===== config.mk =====
export PLATFORM = ihp-sg13g2
export DESIGN_NAME = value_chunker_flat
export DESIGN_NICKNAME = d
export VERILOG_FILES = /design/src/rtl/value_chunker_if.sv /design/src/rtl/value_chunker.sv /design/src/flat_wrapper.sv
export SDC_FILE = /design/constraint.sdc
export NUM_CORES = 1
export LEC_CHECK = 0
export BUFFER_PORTS_ARGS = -buffer_cell sg13g2_buf_2
export CAP_MARGIN = 15
export CORE_AREA = 20 20 83 86
export CTS_CLUSTER_SIZE = 7
export DETAILED_ROUTE_END_ITERATION = 12
export DIE_AREA = 0 0 103 106
export GPL_TIMING_DRIVEN = 0
export HOLD_SLACK_MARGIN = 0.08
export PLACE_DENSITY = 0.68
export SLEW_MARGIN = 25
export SYNTH_ARGS = -nofsm -noshare
export SYNTH_HDL_FRONTEND = slang
export SYNTH_SLANG_ARGS = --single-unit

===== constraint.sdc =====
create_clock -name clk -period 3.18 [get_ports clk]
set_input_delay 0.159 -clock clk [delete_from_list [all_inputs] [get_ports clk]]
set_output_delay 0.159 -clock clk [all_outputs]
set_load 0.05 [all_outputs]

===== src/rtl/value_chunker_if.sv =====
// ---------------------------------------------------------------------------
// value_chunker_if -- handshake bundle for value_chunker.
//   Input side : in_valid/in_ready carry one 8-bit word (in_val) plus the
//                extension mode the consumer will apply (is_sign_ext).
//   Output side: chunk_valid/chunk_ready carry one CHUNK_WIDTH-bit chunk at a
//                time with its index, a last flag and the word's chunk count.
//   slave  : the chunker itself.
//   master : whoever feeds words in and drains chunks out.
// ---------------------------------------------------------------------------
interface value_chunker_if #(
   parameter int CHUNK_WIDTH = 2
);
   logic                   in_valid;
   logic                   in_ready;
   logic [7:0]             in_val;
   logic                   is_sign_ext;
   logic                   chunk_valid;
   logic                   chunk_ready;
   logic [CHUNK_WIDTH-1:0] chunk;
   logic [2:0]             chunk_idx;
   logic                   chunk_last;
   logic [3:0]             num_chunks;

   modport slave (
      input  in_valid, in_val, is_sign_ext, chunk_ready,
      output in_ready, chunk_valid, chunk, chunk_idx, chunk_last, num_chunks
   );

   modport master (
      output in_valid, in_val, is_sign_ext, chunk_ready,
      input  in_ready, chunk_valid, chunk, chunk_idx, chunk_last, num_chunks
   );
endinterface


===== src/rtl/value_chunker.sv =====
// ---------------------------------------------------------------------------
// value_chunker -- splits an 8-bit value into the shortest LSB-first run of
// CHUNK_WIDTH-bit chunks that an immediate extender (sign or zero mode)
// rebuilds into the original value.
//   clk   : rising-edge clock
//   rst_n : asynchronous active-low reset
//   bus   : value_chunker_if.slave (word in, chunks out, valid/ready both)
// One word is held at a time; the next word is accepted only after the last
// chunk has been taken and the block has returned to IDLE.
// ---------------------------------------------------------------------------
module value_chunker #(
   parameter int CHUNK_WIDTH = 2
) (
   input  logic           clk,
   input  logic           rst_n,
   value_chunker_if.slave bus
);
   localparam int MAX_CHUNKS = 8 / CHUNK_WIDTH;

   localparam logic [0:0] S_IDLE = 1'b0;
   localparam logic [0:0] S_SEND = 1'b1;

   logic [0:0] state_q, state_d;
   logic [7:0] val_q, val_d;
   logic [3:0] num_q, num_d;
   logic [2:0] idx_q, idx_d;
   logic [3:0] k_min;
   logic       last;

   // True when the low nb bits of v, extended back to 8 bits, reproduce v.
   function automatic logic fits(input logic [7:0] v, input int nb,
                                 input logic sgn);
      logic [7:0] e;
      e = '0;
      for (int b = 0; b < 8; b++) begin
         if (b < nb) e[b] = v[b];
         else        e[b] = sgn & v[nb-1];
      end
      return e == v;
   endfunction

   // Scan from widest to narrowest so the last hit is the smallest k.
   // k = MAX_CHUNKS covers all 8 bits, so the default is always correct.
   always_comb begin
      k_min = 4'(MAX_CHUNKS);
      for (int k = MAX_CHUNKS; k >= 1; k--) begin
         if (fits(bus.in_val, k * CHUNK_WIDTH, bus.is_sign_ext))
            k_min = 4'(k);
      end
   end

   assign last = (state_q == S_SEND) && ({1'b0, idx_q} == num_q - 4'd1);

   always_comb begin
      state_d = state_q;
      val_d   = val_q;
      num_d   = num_q;
      idx_d   = idx_q;
      case (state_q)
         S_IDLE: begin
            if (bus.in_valid) begin
               state_d = S_SEND;
               val_d   = bus.in_val;
               num_d   = k_min;
               idx_d   = 3'd0;
            end
         end
         default: begin
            if (bus.chunk_ready) begin
               if (last) state_d = S_IDLE;
               else      idx_d   = idx_q + 3'd1;
            end
         end
      endcase
   end

   always_ff @(posedge clk or negedge rst_n) begin
      if (!rst_n) begin
         state_q <= S_IDLE;
         val_q   <= '0;
         num_q   <= '0;
         idx_q   <= '0;
      end else begin
         state_q <= state_d;
         val_q   <= val_d;
         num_q   <= num_d;
         idx_q   <= idx_d;
      end
   end

   // Outputs depend only on registered state: no in_valid -> chunk_valid or
   // chunk_ready -> in_ready combinational path.
   assign bus.in_ready    = (state_q == S_IDLE);
   assign bus.chunk_valid = (state_q == S_SEND);
   assign bus.chunk       = CHUNK_WIDTH'(val_q >> (int'(idx_q) * CHUNK_WIDTH));
   assign bus.chunk_idx   = idx_q;
   assign bus.chunk_last  = last;
   assign bus.num_chunks  = num_q;
endmodule


===== src/flat_wrapper.sv =====
// flat-port wrapper written by rule: the top's interface ports become plain ports
module value_chunker_flat 
#(
   parameter int CHUNK_WIDTH = 2
)
  (clk, rst_n, bus_in_valid, bus_in_val, bus_is_sign_ext, bus_chunk_ready, bus_in_ready, bus_chunk_valid, bus_chunk, bus_chunk_idx, bus_chunk_last, bus_num_chunks);
  value_chunker_if #(.CHUNK_WIDTH(CHUNK_WIDTH)) bus_i ();
  input  logic clk;
  input  logic rst_n;
  input wire logic [$bits(bus_i.in_valid)-1:0] bus_in_valid;
  input wire logic [$bits(bus_i.in_val)-1:0] bus_in_val;
  input wire logic [$bits(bus_i.is_sign_ext)-1:0] bus_is_sign_ext;
  input wire logic [$bits(bus_i.chunk_ready)-1:0] bus_chunk_ready;
  output wire logic [$bits(bus_i.in_ready)-1:0] bus_in_ready;
  output wire logic [$bits(bus_i.chunk_valid)-1:0] bus_chunk_valid;
  output wire logic [$bits(bus_i.chunk)-1:0] bus_chunk;
  output wire logic [$bits(bus_i.chunk_idx)-1:0] bus_chunk_idx;
  output wire logic [$bits(bus_i.chunk_last)-1:0] bus_chunk_last;
  output wire logic [$bits(bus_i.num_chunks)-1:0] bus_num_chunks;
  assign bus_i.in_valid = bus_in_valid;
  assign bus_i.in_val = bus_in_val;
  assign bus_i.is_sign_ext = bus_is_sign_ext;
  assign bus_i.chunk_ready = bus_chunk_ready;
  assign bus_in_ready = bus_i.in_ready;
  assign bus_chunk_valid = bus_i.chunk_valid;
  assign bus_chunk = bus_i.chunk;
  assign bus_chunk_idx = bus_i.chunk_idx;
  assign bus_chunk_last = bus_i.chunk_last;
  assign bus_num_chunks = bus_i.num_chunks;
  value_chunker #(.CHUNK_WIDTH(CHUNK_WIDTH)) u_core (.clk(clk), .rst_n(rst_n), .bus(bus_i));
endmodule

===== ihp-sg13g2_excerpts/config.mk =====
# Excerpt of ihp-sg13g2/config.mk
# The design's config.mk overrides what is set with ?=.
export DONT_USE_CELLS += \
sg13g2_lgcp_1 \
sg13g2_sighold \
sg13g2_slgcp_1 \
sg13g2_dfrbp_2
export IO_PLACER_V ?= Metal2
export IO_PLACER_H ?= Metal3
export CORE_MARGIN ?= 17.5
export PLACE_DENSITY ?= 0.65
export MIN_ROUTING_LAYER    ?= Metal2
export MAX_ROUTING_LAYER    ?= Metal5

===== ihp-sg13g2_excerpts/tech.lef =====
# Excerpt of ihp-sg13g2/lef/sg13g2_tech.lef
LAYER Metal2
  TYPE ROUTING ;
  DIRECTION VERTICAL ;
  PITCH 0.48 ;
  WIDTH 0.20 ;
END Metal2
LAYER Metal3
  TYPE ROUTING ;
  DIRECTION HORIZONTAL ;
  PITCH 0.42 ;
  WIDTH 0.20 ;
END Metal3
LAYER Metal4
  TYPE ROUTING ;
  DIRECTION VERTICAL ;
  PITCH 0.48 ;
  WIDTH 0.20 ;
END Metal4
LAYER Metal5
  TYPE ROUTING ;
  DIRECTION HORIZONTAL ;
  PITCH 0.42 ;
  WIDTH 0.20 ;
END Metal5
# Excerpt of ihp-sg13g2/lef/sg13g2_stdcell.lef
SITE CoreSite
  CLASS CORE ;
  SIZE 0.48 BY 3.78 ;
END CoreSite

===== ihp-sg13g2_excerpts/setRC.tcl =====
# Excerpt of ihp-sg13g2/setRC.tcl
# kohm/um and pF/um, for estimates until the routed wires are extracted.
set_layer_rc -layer Metal2 -resistance 2.53519E-03 -capacitance 1.69121E-04
set_layer_rc -layer Metal3 -resistance 1.54329E-03 -capacitance 1.82832E-04
set_layer_rc -layer Metal4 -resistance 6.31424E-04 -capacitance 1.66454E-04
set_layer_rc -layer Metal5 -resistance 6.84051E-04 -capacitance 8.57431E-05
set_wire_rc -signal -resistance 2.07259E-03 -capacitance 1.73072E-04
set_wire_rc -clock -resistance 2.48603E-03 -capacitance 1.44812E-04

===== ihp-sg13g2_excerpts/cells.lib =====
/* Excerpt of the cell library that the flow read, with its values unchanged. Cells: for some kinds
   of gate, the type with the most instances after synthesis of run 1. It also covers part of the
   worst setup path after layout of run 1. Some of that path's arcs have their delay table, in full.
   The other tables are samples, cut to their first index points. Other cells, attributes and tables
   are omitted. */
/* ihp-sg13g2/lib/sg13g2_stdcell_typ_1p20V_25C.lib */
library (sg13g2_stdcell_typ_1p20V_25C) {
  delay_model : table_lookup;
  capacitive_load_unit (1,pf);
  leakage_power_unit : "1pW";
  time_unit : "1ns";
  voltage_unit : "1V";
  nom_temperature : 25;
  nom_voltage : 1.2;
  operating_conditions (sg13g2_stdcell_typ_1p20V_25C) {
    process : 1;
    temperature : 25;
    voltage : 1.2;
  }
  power_lut_template (POWER_7x7ds1) {
    variable_1 : input_transition_time;
    variable_2 : total_output_net_capacitance;
  }
  lu_table_template (TIMING_DELAY_7x7ds1) {
    variable_1 : input_net_transition;
    variable_2 : total_output_net_capacitance;
  }
  power_lut_template (passive_POWER_7x1ds1) {
    variable_1 : input_transition_time;
  }
  cell (sg13g2_buf_2) {
    area : 9.072;
    pin (X) {
      direction : "output";
      function : "A";
      max_capacitance : 0.6;
      timing () {
        related_pin : "A";
        timing_sense : positive_unate;
        timing_type : combinational;
        cell_fall (TIMING_DELAY_7x7ds1) {
          index_1 ("0.0186, 0.0966, 0.174, 0.3294, 0.6408, 1.263, 2.5074");
          index_2 ("0.001, 0.0468, 0.078, 0.1296, 0.216, 0.36, 0.6");
          values ( \
            "0.0610477, 0.122568, 0.157706, 0.215185, 0.311077, 0.470558, 0.736255", \
            "0.0973287, 0.160149, 0.195372, 0.252816, 0.348678, 0.508213, 0.773823", \
            "0.121182, 0.185907, 0.221283, 0.278717, 0.374545, 0.533945, 0.799671", \
            "0.154834, 0.224317, 0.259635, 0.317004, 0.4127, 0.572011, 0.837483", \
            "0.200369, 0.278554, 0.314848, 0.371552, 0.466412, 0.625818, 0.890958", \
            "0.25536, 0.348347, 0.386094, 0.442896, 0.537948, 0.696205, 0.961124", \
            "0.323575, 0.436744, 0.478766, 0.539276, 0.635419, 0.794093, 1.05872" \
          );
        }
      }
    }
    pin (A) {
      direction : "input";
      capacitance : 0.00261926;
      rise_capacitance : 0.002663;
      fall_capacitance : 0.00257552;
    }
  }
  cell (sg13g2_dfrbpq_1) {
    area : 48.9888;
    cell_leakage_power : 510.516;
    pin (Q) {
      direction : "output";
      function : "IQ";
      max_capacitance : 0.3;
      timing () {
        related_pin : "CLK";
        timing_sense : non_unate;
        timing_type : rising_edge;
        cell_rise (TIMING_DELAY_7x7ds1) {
          index_1 ("0.0186, 0.0966, 0.174, 0.3294, 0.6408, 1.263, 2.5074");
          index_2 ("0.001, 0.0234, 0.039, 0.0648, 0.108, 0.18, 0.3");
          values ( \
            "0.156312, 0.221556, 0.264872, 0.336742, 0.456284, 0.655461, 0.98727", \
            "0.193883, 0.259702, 0.303134, 0.374646, 0.494267, 0.693571, 1.02603", \
            "0.219552, 0.28525, 0.328671, 0.400172, 0.519756, 0.718981, 1.05283", \
            "0.258003, 0.323679, 0.367198, 0.438686, 0.558207, 0.75734, 1.0894", \
            "0.313349, 0.378983, 0.422406, 0.494019, 0.613563, 0.812697, 1.14462", \
            "0.389671, 0.455303, 0.498808, 0.570266, 0.689911, 0.889149, 1.22102", \
            "0.492522, 0.55849, 0.601935, 0.673454, 0.793027, 0.992345, 1.32417" \
          );
        }
      }
    }
    pin (CLK) {
      direction : "input";
      capacitance : 0.00276968;
      rise_capacitance : 0.00296935;
      fall_capacitance : 0.00253673;
      internal_power () {
        rise_power (passive_POWER_7x1ds1) {
          index_1 ("0.0186, 0.0966");
          values ( \
            "0.0110468, 0.0106605" \
          );
        }
      }
    }
    pin (D) {
      direction : "input";
      capacitance : 0.00141962;
      rise_capacitance : 0.00140953;
      fall_capacitance : 0.00142972;
    }
    pin (RESET_B) {
      direction : "input";
      capacitance : 0.00508666;
      rise_capacitance : 0.00509659;
      fall_capacitance : 0.00507838;
    }
    ff (IQ,IQN) {
      clear : "RESET_B'";
      clocked_on : "CLK";
      next_state : "D";
    }
  }
  cell (sg13g2_mux2_1) {
    area : 18.144;
    cell_leakage_power : 246.339;
    pin (X) {
      direction : "output";
      function : "(!S*A0)+(S*A1)";
      max_capacitance : 0.3;
      internal_power () {
        related_pin : "S";
        rise_power (POWER_7x7ds1) {
          index_1 ("0.0186, 0.0966, 0.174");
          index_2 ("0.001, 0.0234, 0.039");
          values ( \
            "0.00907677, 0.00945737, 0.00948487", \
            "0.00898543, 0.00934673, 0.00940513", \
            "0.00895423, 0.00924473, 0.00930633" \
          );
        }
      }
    }
    pin (A0) {
      direction : "input";
      capacitance : 0.00278055;
      rise_capacitance : 0.00282301;
      fall_capacitance : 0.00273808;
    }
    pin (A1) {
      direction : "input";
      capacitance : 0.00288461;
      rise_capacitance : 0.0029269;
      fall_capacitance : 0.00284232;
    }
    pin (S) {
      direction : "input";
      capacitance : 0.00505031;
      rise_capacitance : 0.00509659;
      fall_capacitance : 0.00500403;
    }
  }
  cell (sg13g2_nand2_1) {
    area : 7.2576;
    cell_leakage_power : 81.2456;
    pin (Y) {
      direction : "output";
      function : "!(A*B)";
      max_capacitance : 0.3;
    }
    pin (A) {
      direction : "input";
      capacitance : 0.00288593;
      rise_capacitance : 0.00292764;
      fall_capacitance : 0.00284422;
    }
    pin (B) {
      direction : "input";
      capacitance : 0.00297812;
      rise_capacitance : 0.00309603;
      fall_capacitance : 0.0028602;
    }
  }
}

# ---- Word level (Yosys, flattened, before mapping)
# Index checks and enable logic that the tools add are counted.
dict set report word_totals {
  out_inout_bits 12
  input_bits 13
  elab_cells 32
  ff_bits 16
}
dict set report classes {
  shifts 1
  addsub 2
  mux 11
  reduce_logical 4
  bitwise_logic 4
  eq_ne 6
}
# operator count
set op_table {}
lappend op_table {{$mux 3} 5}
lappend op_table {{$mux 4} 2}
lappend op_table {{$shr 8x4->2} 1}
lappend op_table {{$eq 6x6->1} 1}
lappend op_table {{$eq 3x4->1} 1}
lappend op_table {{$eq 4x4->1} 1}
lappend op_table {{$mux 1} 4}
lappend op_table {{$ne 2x2->1 const B} 2}
lappend op_table {{$sub 4x1->4 const B} 1}
lappend op_table {{$add 3x1->3 const B} 1}
lappend op_table {{$and 1x1->1} 3}
lappend op_table {{$reduce_and 3->1} 1}
lappend op_table {{$eq 2x2->1} 1}
lappend op_table {{$reduce_and 2->1} 1}
lappend op_table {{$reduce_bool 2->1} 1}
lappend op_table {{$logic_and 1x1->1} 1}
lappend op_table {{$not 1->1} 1}

# ---- Depth between registers and ports, before layout
# Gate-level depths: netlist of run 1.
dict set report logic_depth {
  word_depth 6
  mapped_depth 6
  ltp_nobuf 5
}

# ---- Worst setup path after synthesis of run 1
# OpenSTA, ideal clock, no wires.
dict set report synth_path {
  path_type {flip-flop to flip-flop}
  startpoint {register u_core.state_q, in the netlist u_core.bus.chunk_valid}
  endpoint {register u_core.val_q[1]}
  required_ps 3058
  setup_ps 122
  setup_slack_ps 1830
  arrival_ps 1229
  path_buffers 1
  synth_period_minus_slack_ps 1350
  stages_incl_launch_ff 5
  path_cell_list {dfrbpq_1 inv_1 nand2_1 buf_1 mux2_1}
}
dict set report synth_via {
  elab_chain_len 2
}
# element line
set synth_rtl {}
lappend synth_rtl {{start: declaration} value_chunker.sv:23} ;# logic [0:0] state_q, state_d;
lappend synth_rtl {{start signal: assignment} value_chunker.sv:84} ;# state_q <= state_d;
lappend synth_rtl {{$not 1->1 (no source line)} n/a}
lappend synth_rtl {{named net bus_in_ready} flat_wrapper.sv:14} ;# output wire logic [$bits(bus_i.in_ready)-1:0] bus_in_ready;
lappend synth_rtl {{$reduce_and 2->1 (no source line)} n/a}
lappend synth_rtl {{end signal: assignment} value_chunker.sv:85} ;# val_q <= val_d;
lappend synth_rtl {{end: declaration} value_chunker.sv:24} ;# logic [7:0] val_q, val_d;
# The timed path passes the listed nets, and every way through them passes these cells.
# A chain may end at the register's enable or synchronous reset.

# ---- Worst setup path after layout of run 1
dict set report layout_path {
  startpoint {register u_core.idx_q[2], in the netlist u_core.bus.chunk_idx[2]}
  endpoint {output bus_chunk_last}
}
dict set report layout_via {
  elab_chain_len 2
}
# element line
set layout_rtl {}
lappend layout_rtl {{start: declaration} value_chunker.sv:26} ;# logic [2:0] idx_q, idx_d;
lappend layout_rtl {{start signal: assignment} value_chunker.sv:87} ;# idx_q <= idx_d;
lappend layout_rtl {{$eq 3x4->1} value_chunker.sv:52} ;# assign last = (state_q == S_SEND) && ({1'b0, idx_q} == num_q - 4'd1);
lappend layout_rtl {{$logic_and 1x1->1} value_chunker.sv:52}
lappend layout_rtl {{end: declaration} flat_wrapper.sv:18} ;# output wire logic [$bits(bus_i.chunk_last)-1:0] bus_chunk_last;
# Every way passes these cells.

# ---- Cells and area after synthesis of run 1, for the excerpt's cell types
# cell_type count area_um2
set synth_cell_usage {}
lappend synth_cell_usage {dfrbpq_1 15 734.8}
lappend synth_cell_usage {mux2_1 10 181.4}
lappend synth_cell_usage {nand2_1 9 65.3}
lappend synth_cell_usage {{other types (21)} 47 508.0}
lappend synth_cell_usage {{all cells} 81 1489.6}

# ---- Cell delays on the worst setup path of the routed design of run 1
# Loads are pin plus wire capacitance. Wire resistance can move a delay away from a plain table lookup.
dict set report layout_path_start {
  path_type {flip-flop to output port}
  launch_clock_arrival_ns 0.1748
}
# cell_type arc edge_in_out wire_delay_in_ns in_slew_ns fanout load_cap_pF arc_delay_ns out_arrival_ns
set layout_arcs {}
lappend layout_arcs {dfrbpq_1 CLK->Q rise->rise 0.0000 0.0434 7 0.0419 0.2846 0.4594}
lappend layout_arcs {xnor2_1 A->Y rise->fall 0.0006 0.1746 2 0.0065 0.1249 0.5848}
lappend layout_arcs {and2_1 B->X fall->fall 0.0000 0.0703 1 0.0034 0.0915 0.6763}
lappend layout_arcs {a221oi_1 A2->Y fall->rise 0.0000 0.0232 4 0.0178 0.2704 0.9468}
lappend layout_arcs {nor2_1 B->Y rise->fall 0.0002 0.2792 1 0.0041 0.0816 1.0286}
lappend layout_arcs {buf_2 A->X fall->fall 0.0000 0.0612 1 0.0543 0.1507 1.1794}
dict set report layout_path_end {
  arrival_ns 1.1806
  required_ns 3.0210
  setup_slack_ns 1.8404
}

==> results of run 1 <==
per-layer routing:
metal	track usage [%]	wire [um]	part of all wire, %	vias to the layer above
Metal1	-	-	-	366
Metal2	9.93	1420	48	314
Metal3	7.11	1530	52	5
Metal4	0	18	0.61	0
Metal5	0	0	0	-
path summary, 6_finish.rpt:
| kind | start | end | slack [ns] |
|---|---|---|---|
| hold / removal | bus_in_val[0] | u_core.val_q[0]$_DFFE_PN0P_ | 0.17 |
| hold reg to reg | u_core.val_q[6]$_DFFE_PN0P_ | u_core.val_q[6]$_DFFE_PN0P_ | 0.29 |
| setup / recovery | u_core.bus.chunk_idx[2]$_DFFE_PN0P_ | bus_chunk_last | 1.84 |
| min in group asynchronous | rst_n | u_core.bus.chunk_idx[1]$_DFFE_PN0P_ | 0.39 |
| setup reg to reg | u_core.bus.chunk_idx[2]$_DFFE_PN0P_ | u_core.bus.chunk_idx[0]$_DFFE_PN0P_ | 1.85 |
| max in group asynchronous | rst_n | u_core.val_q[7]$_DFFE_PN0P_ | 2.49 |
cell usage after synthesis:
cell | instances | area share, %
o21ai_1 | 7 | 4.3
or2_1 | 1 | 0.61
mux4_1 | 2 | 5.1
inv_1 | 3 | 1.1
xnor2_1 | 2 | 1.9
dfrbpq_1 | 15 | 49
tielo | 1 | 0.49
buf_1 | 2 | 0.97
inv_2 | 1 | 0.49
nand3_1 | 5 | 3.0
a21oi_1 | 5 | 3.0
nand2b_1 | 2 | 1.2
a221oi_1 | 2 | 1.9
nor4_1 | 2 | 1.5
and3_1 | 1 | 0.85
buf_4 | 1 | 0.97
and2_1 | 2 | 1.2
mux2_1 | 10 | 12
and4_1 | 1 | 0.97
nand2_1 | 9 | 4.4
nand3b_1 | 1 | 0.85
nor2b_1 | 3 | 1.8
nor2_1 | 2 | 0.97
nand4_1 | 1 | 0.73
cell families after synthesis:
| logic type | after synthesis | share of synthesized area [%] |
|---|---|---|
| AND/OR/NAND/NOR | 30 | 18.1 |
| flip-flops | 15 | 49.3 |
| AO/OA/AOI/OAI | 14 | 9.26 |
| multiplexers | 12 | 17.3 |
| buffers and inverters | 7 | 3.53 |
| XOR/XNOR | 2 | 1.95 |
| other | 1 | 0.487 |
cell usage in the layout, fill, tap and decap left out, drive strengths merged:
cell	n
nand2	9
buf	34
nand4	1
and2	2
tielo	1
or2	1
mux2	10
xnor2	2
mux4	2
a21oi	5
o21ai	7
inv	5
and4	1
nand3	5
dfrbpq	15
nand2b	2
nor2	2
nand3b	1
and3	1
a221oi	2
nor2b	3
nor4	2
final cells by class:
class,count,area [sq um]
Fill cell,245,2000
Sequential cell,15,735
Multi-Input combinational cell,58,695
Timing Repair Buffer,26,230
Clock buffer,5,45.4
Buffer,3,29.0
Inverter,4,23.6
Tie cell,1,7.26
Clock inverter,1,5.44
registers in the layout, indices dropped and copies added (netlist names):
register,cells
u_core.bus.num_chunks,3
u_core.bus.chunk_idx,3
u_core.val_q,8
u_core.bus.chunk_valid,1
power by group through the flow:
stage	sequential (mW)	clock (mW)	combinational, mW
finish	0.426	0.0743	0.378
global route	0.437	0.0832	0.404
CTS	0.429	0.0750	0.383
detailed placement	0.432	0	0.382
global placement	0.429	0	0.373
floorplan	0.478	0	0.228
worst register-to-register path, stage by stage, from the launching register on:
cell      delay, ns
dfrbpq_1       0.28
xnor2_1        0.13
and2_1         0.09
a221oi_1       0.27
nand3_1        0.25
mux2_1         0.19
stage by stage:
| stage | instances | setup slack, ns |
|---|---|---|
| after floorplan | 81 | 1.83 |
| after detailed placement | 107 | 1.88 |
| after CTS | 113 | 1.81 |
| final | 113 | 1.84 |
| after global routing | 113 | 1.70 |
| after global placement | 104 | 1.94 |
==> metrics.yaml, run 1 <==
status: "finished clean"
wl_per_cell_um: 26.3
worstPathBufferInverterCount: 1
die_area_sq_um: 10900
first_iter_violations: 34
track_usage_pct: 4.16
cp_cell_sequence: "xnor2_1 -> and2_1 -> a221oi_1 -> nor2_1 -> buf_2"
reg2reg_depth: 5
syn-cell-area_sq_um: 1490
insertion_delay_ns: 0.18
hold_depth: 2
io_pins: 25
cts_root_buf: "buf_2"
synth_cells: 81
vias_per_cell: 6.06
synthToLayoutAreaGrowth_pct: 18.9
totalWireLength_um: 2970
fp-row-count: 16
drv_cap: 0
grt_max_degree: 9
holdWs_ns: 0.170
tns_ns: 0
ys_seq_area_share_pct: 49.3
yosys_warnings: 1
ctsHoldBuffers: 0
fin_crit_ns: 1.34
antenna_found_initial: 0
gr-total-overflow: 0
dr_total_vias: 685
die_h_um: 106
cts_tree: "built"
pwr-share-clk_pct: 8.5
clock_path_buffers: 2
hold_viol: 0
h-tree-depth: 2
tap_cells: 0
cp_max_fo: 7
clock_skew_ns: 0.00880
cp_top_family: "flip-flops"
cellInternalPower_mw: 0.571
start_kind: "flop"
crit_path_end_kind: "primary output"
remaining_drc_errors: 0
drive_gt1_share_pct: 26.5
cp_data_required_time_ns: 3.02
cp_slowest_stage_delay_ns: 0.28
drv_slew: 0
leakage_nw: 131
clock-sinks: 15
hp-class: "in -> reg"
arrival_ns: 1.18
fp.coreArea_sq_um: 3770
report.final.setup_viol: 0
hpwl_um: 2410
post-route-util_pct: 46.9
avgSynthCellArea_sq_um: 18.4
grt_pass1_vias: 731
slew-limit-headroom_pct: 88.0
grt_pass1_wl_um: 4790
crit_cells: 5
die_w_um: 103
path_clk_slew_ns: 0.05
drv_fanout: 0
combPwrFrac_pct: 43.0
fin_nets: 127
final_antenna_net_count: 0
cts_made_buffers: 5
worstMarginPinSlew_ns: 0.302
cts_resized: 0
p_switching_mw: 0.307
rsz0062_at_grt: "no"
place_congestion: 0.534
criticalPathCategory: "reg -> out"
critical-path-slowest-cell: "dfrbpq_1"
p_seq_share_pct: 48.5
p_per_area_nw_per_um2: 496
dpl_cell_area_sq_um: 1720
power.total_mw: 0.878
max_freq_mhz: 746
period_share_pct: 42.1
sw_frac_of_total_pct: 35.0
initial_core_util_pct: 39.5
stdcell_area_sq_um: 1770
antennaDiodeCount: 0
syn_nets: 94
cts_setup_buffers: 0
peakVddDrop_mv: 9.23
ys_seq_elements: 15
synth_cell_type_count: 24
first_pass_iters: 3
port_buffers: 23
Power figures use the tool's default switching activity.
==> run 2: changes to the inputs <==
==> constraint.sdc (replaced) <==
create_clock -name clk -period 1.25 [get_ports clk]
set_input_delay 0.0625 -clock clk [delete_from_list [all_inputs] [get_ports clk]]
set_output_delay 0.0625 -clock clk [all_outputs]
set_load 0.05 [all_outputs]
==> metrics.yaml, run 2 (same netlist as run 1, synthesis figures left out) <==
drive_gt1_share_pct: 29.8
insertion_delay_ns: 0.18
critical-path-slowest-cell: "dfrbpq_2"
worstPathBufferInverterCount: 3
mostFrequentLayoutCell: "buf_2"
gr-usage-metal4_pct: 0
crit_start: "u_core.bus.chunk_idx[0]$_DFFE_PN0P_"
dr_total_vias: 728
reg2reg_depth: 7
fin_crit_ns: 1.16
totalWireLength_um: 3070
wl_per_cell_um: 25.3
p_seq_share_pct: 47.2
cp_slowest_stage_delay_ns: 0.20
grtUsagemetal2_pct: 9.47
p_switching_mw: 0.803
cp_cell_sequence: "buf_4 -> nand2_1 -> nor4_2 -> a221oi_1 -> buf_2 -> nor2_1 -> buf_8"
drv_fanout: 0
cts_root_buf: "buf_2"
largest_reg_flops: 8
slew-limit-headroom_pct: 88.3
final_cell_mix: "buf_2, dfrbpq_1, mux2_1, nand2_1, buf_1"
gr-total-overflow: 0
worstMarginPinSlew_ns: 0.292
place_congestion: 0.537
track_usage_pct: 4.13
hold_depth: 2
path_clk_slew_ns: 0.05
criticalPathCategory: "reg -> out"
hpwl_um: 2370
crit_cells: 7
dpl_cell_area_sq_um: 1730
antenna_found_initial: 0
period_share_pct: 92.4
clock_skew_ns: 0.00469
die_w_um: 103
first_pass_iters: 4
stdcell_area_sq_um: 1890
p_per_area_nw_per_um2: 1230
start_kind: "flop"
clock-sinks: 15
tns_ns: 0
fp-row-count: 16
cts_tree: "built"
crit_path_end_kind: "primary output"
initial_core_util_pct: 39.5
max_freq_mhz: 866
pwr-share-clk_pct: 9.1
clock_path_buffers: 2
synthToLayoutAreaGrowth_pct: 26.9
io_pins: 25
port_buffers: 23
drv_slew: 0
cellInternalPower_mw: 1.52
worstHoldStart: "bus_in_val[1]"
cts_made_buffers: 5
die_h_um: 106
vias_per_cell: 6.02
remaining_drc_errors: 0
place_inst: 107
status: "finished clean"
combPwrFrac_pct: 43.7
report.final.setup_viol: 0
hold_viol: 0
cp_data_required_time_ns: 1.19
final_antenna_net_count: 0
finalNonFillerCells: 121
fp.coreArea_sq_um: 3770
use_metal3_pct: 7.34
leakage_nw: 126
grt_max_degree: 9
hp-class: "in -> reg"
tap_cells: 0
fin_nets: 133
h-tree-depth: 2
first_iter_violations: 36
cp_max_fo: 7
antennaDiodeCount: 0
arrival_ns: 1.09
fill_cells: 236
rsz0062_at_grt: "no"
worstReg2RegStart: "u_core.bus.chunk_idx[1]$_DFFE_PN0P_"
peakVddDrop_mv: 6.48
largest-register: "u_core.val_q"
cp_top_family: "buffers and inverters"
drv_cap: 0
grt_pass1_wl_um: 4850
busiest_layer: "Metal2"
grt_pass1_vias: 769
die_area_sq_um: 10900
sw_frac_of_total_pct: 34.6
run 2: metal layers:
metal	up-vias	routed length, um
Metal5	-	0
Metal4	0	42
Metal3	10	1580
Metal2	339	1440
Metal1	379	-
run 2: final timing paths:
path                                                  endpoint  slack, ns
hold / removal                     u_core.val_q[1]$_DFFE_PN0P_        0.1
hold reg to reg                    u_core.val_q[6]$_DFFE_PN0P_       0.29
setup / recovery                                bus_chunk_last       0.09
min in group asynchronous          u_core.val_q[4]$_DFFE_PN0P_       0.29
max in group asynchronous          u_core.val_q[0]$_DFFE_PN0P_       0.67
setup reg to reg           u_core.bus.chunk_idx[2]$_DFFE_PN0P_       0.11
run 2: area by class of cell:
type | instances | area [sq um] | share of cell area [%]
clock inverters | 1 | 5.44 | 0.288
flip-flops and latches | 15 | 738 | 39.1
repair buffers | 32 | 319 | 16.9
clock buffers | 7 | 59.9 | 3.17
tie cells | 1 | 7.26 | 0.384
inverters | 4 | 25.4 | 1.34
multi-input cells | 58 | 706 | 37.3
plain buffers | 3 | 29.0 | 1.54
run 2: what timing repair did:
item | CTS | global route
setup buffers | 0 | 3
endpoints found under the hold margin | 2 | 1
endpoints found under the setup margin | 0 | 4
hold buffers | 2 | 1
gates resized for setup | 0 | 3
run 2: worst register-to-register path: cells and delay by family (launching register included):
kind	cells	stage delay (ns)
flops	1	0.27
buf+inv	3	0.32
compound gates	1	0.13
mux	1	0.13
simple gates	2	0.17
run 2: power groups by stage:
stage          clock [mW]  combinational, mW  sequential (mW)
2_1_floorplan           0              0.580             1.22
3_3_place_gp            0              0.950             1.10
3_5_place_dp            0              0.968             1.11
4_1_cts             0.219              0.975             1.10
5_1_grt             0.236               1.08             1.12
6_report            0.212               1.01             1.09
run 2: stage by stage:
stage / total power, mW / util, % / setup WS (ns) / hold WS (ns)
2_1_floorplan: 1.80 / - / 0.0201 / 0.160
3_5_place_dp: 2.07 / 45.7 / 0.0267 / 0.259
4_1_cts: 2.29 / 48.3 / 0.0142 / 0.0891
3_3_place_gp: 2.05 / 45.1 / 0.0646 / 0.257
5_1_grt: 2.44 / 50.1 / 0.0133 / 0.0908
6_report: 2.32 / 50.1 / 0.0949 / 0.0987
==> run 3: changes to the inputs <==
==> constraint.sdc (replaced) <==
create_clock -name clk -period 1.25 [get_ports clk]
set_input_delay 0.0625 -clock clk [delete_from_list [all_inputs] [get_ports clk]]
set_output_delay 0.0625 -clock clk [all_outputs]
set_load 0.005 [all_outputs]
==> metrics.yaml, run 3 (same netlist as run 1, synthesis figures left out) <==
highest_layer: "Metal4"
grt_max_degree: 9
crit_cells: 7
hpwl_um: 2410
critical-path-slowest-cell: "dfrbpq_2"
vias_per_cell: 5.94
arrival_ns: 1.22
drv_cap: 0
dr_total_vias: 701
worstMarginPinSlew_ns: 0.250
fp.coreArea_sq_um: 3770
fin_ws_ns: 0.100
antennaDiodeCount: 0
fin_crit_ns: 1.15
die_w_um: 103
criticalPathCategory: "reg -> reg"
post-route-util_pct: 49.2
status: "finished clean"
clock-sinks: 15
report.final.setup_viol: 0
slew-limit-headroom_pct: 90.0
totalWireLength_um: 3060
tns_ns: 0
final_antenna_net_count: 0
port_buffers: 23
clock_path_buffers: 2
io_pins: 25
leakage_nw: 129
cts_tree: "built"
hp-class: "in -> reg"
grt_pass1_vias: 746
cts_root_buf: "buf_2"
dpl_cell_area_sq_um: 1720
fp-row-count: 16
path_clk_slew_ns: 0.05
cp_max_fo: 7
max_freq_mhz: 870
peakVddDrop_mv: 24.3
synthToLayoutAreaGrowth_pct: 24.6
h-tree-depth: 2
metal4_length_um: 23
first_pass_iters: 4
place_congestion: 0.534
initial_core_util_pct: 39.5
die_h_um: 106
track_usage_pct: 4.24
final_cell_mix: "buf_2, dfrbpq_1, mux2_1, o21ai_1, nand2_1"
cts_made_buffers: 5
worstHoldStart: "bus_in_val[7]"
grt_pass1_wl_um: 4870
period_share_pct: 92.0
largest_reg_flops: 8
drv_slew: 0
p_per_area_nw_per_um2: 1080
rsz0062_at_grt: "no"
insertion_delay_ns: 0.19
r2r_slack_ns: 0.10
fin_nets: 132
die_area_sq_um: 10900
cp_data_required_time_ns: 1.32
hold_depth: 2
drv_fanout: 0
gr-total-overflow: 0
drt-metal2-wl_um: 1490
antenna_found_initial: 0
mostFrequentLayoutCell: "buf_2"
multi_input_area_sq_um: 713
routed-wl-metal3_um: 1550
worstReg2RegStart: "u_core.bus.chunk_idx[2]$_DFFE_PN0P_"
clock_skew_ns: 0.00801
cp_top_family: "flip-flops"
wl_per_cell_um: 25.9
worstPathBufferInverterCount: 2
crit_path_end_kind: "flop"
place_inst: 107
tap_cells: 0
finalNonFillerCells: 118
endpoint: "u_core.bus.chunk_idx[0]$_DFFE_PN0P_"
fill_cells: 231
r2r-end: "u_core.bus.chunk_idx[0]$_DFFE_PN0P_"
pre_cts_slack_ns: -0.0547
cp_cell_sequence: "xnor2_1 -> and2_1 -> a221oi_1 -> buf_2 -> nand3_1 -> buf_4 -> mux2_1"
first_iter_violations: 61
largest-register: "u_core.val_q"
hold_viol: 0
cp_slowest_stage_delay_ns: 0.23
crit_start: "u_core.bus.chunk_idx[2]$_DFFE_PN0P_"
remaining_drc_errors: 0
regArea_sq_um: 738
start_kind: "flop"
stdcell_area_sq_um: 1860
reg2reg_depth: 7
drive_gt1_share_pct: 31.4
-- run 3: cell types whose count changed in the layout (fill, tap and decap cells not counted) --
cell	previous run	this run
buf_1	8	6
buf_4	1	2
buf_8	1	0
dlygate4sd3_1	3	2
inv_1	3	4
inv_2	2	1
nand2_1	9	7
nand2_2	0	2
-- run 3: layer usage --
metal / global-route usage [%] / up-vias
Metal1: - / 374
Metal2: 10.3 / 321
Metal3: 7.11 / 6
Metal4: 0 / 0
Metal5: 0 / -
-- run 3: report_power, final --
| part | internal (mW) | switching [mW] |
|---|---|---|
| combinational | 0.434 | 0.276 |
| sequential | 0.966 | 0.127 |
| clock | 0.0814 | 0.113 |
| total | 1.48 | 0.516 |
-- run 3: metrics by stage --
| step | total power [mW] | hold WS, ns |
|---|---|---|
| detailed placement | 1.77 | 0.258 |
| floorplan | 1.50 | 0.160 |
| global placement | 1.74 | 0.256 |
| CTS | 1.99 | 0.0838 |
| finish | 2.00 | 0.0936 |
| global route | 2.11 | 0.0774 |
-- run 3: timing repair --
action / in CTS / in global routing
hold endpoints to repair: 1 / 1
setup endpoints to repair: 3 / 9
hold buffers: 1 / 1
setup buffers: 3 / 0
pin swaps: 2 / 0
gates resized for setup: 0 / 5
-- run 3: cell type report --
class	instances	share of cell area (%)
flip-flops and latches	15	39.8
multi-input cells	58	38.4
repair buffers	31	15.8
clock buffers	5	2.44
plain buffers	3	1.56
inverters	4	1.27
tie cells	1	0.391
clock inverters	1	0.293
-- run 3: worst min-delay path by stage --
stage | endpoint | slack (ns)
detailed placement | u_core.val_q[0]$_DFFE_PN0P_ | 0.26
global route | u_core.val_q[7]$_DFFE_PN0P_ | 0.08
floorplan | u_core.bus.chunk_idx[0]$_DFFE_PN0P_ | 0.16
finish | u_core.val_q[7]$_DFFE_PN0P_ | 0.09
CTS | u_core.val_q[4]$_DFFE_PN0P_ | 0.08
global placement | u_core.val_q[0]$_DFFE_PN0P_ | 0.26
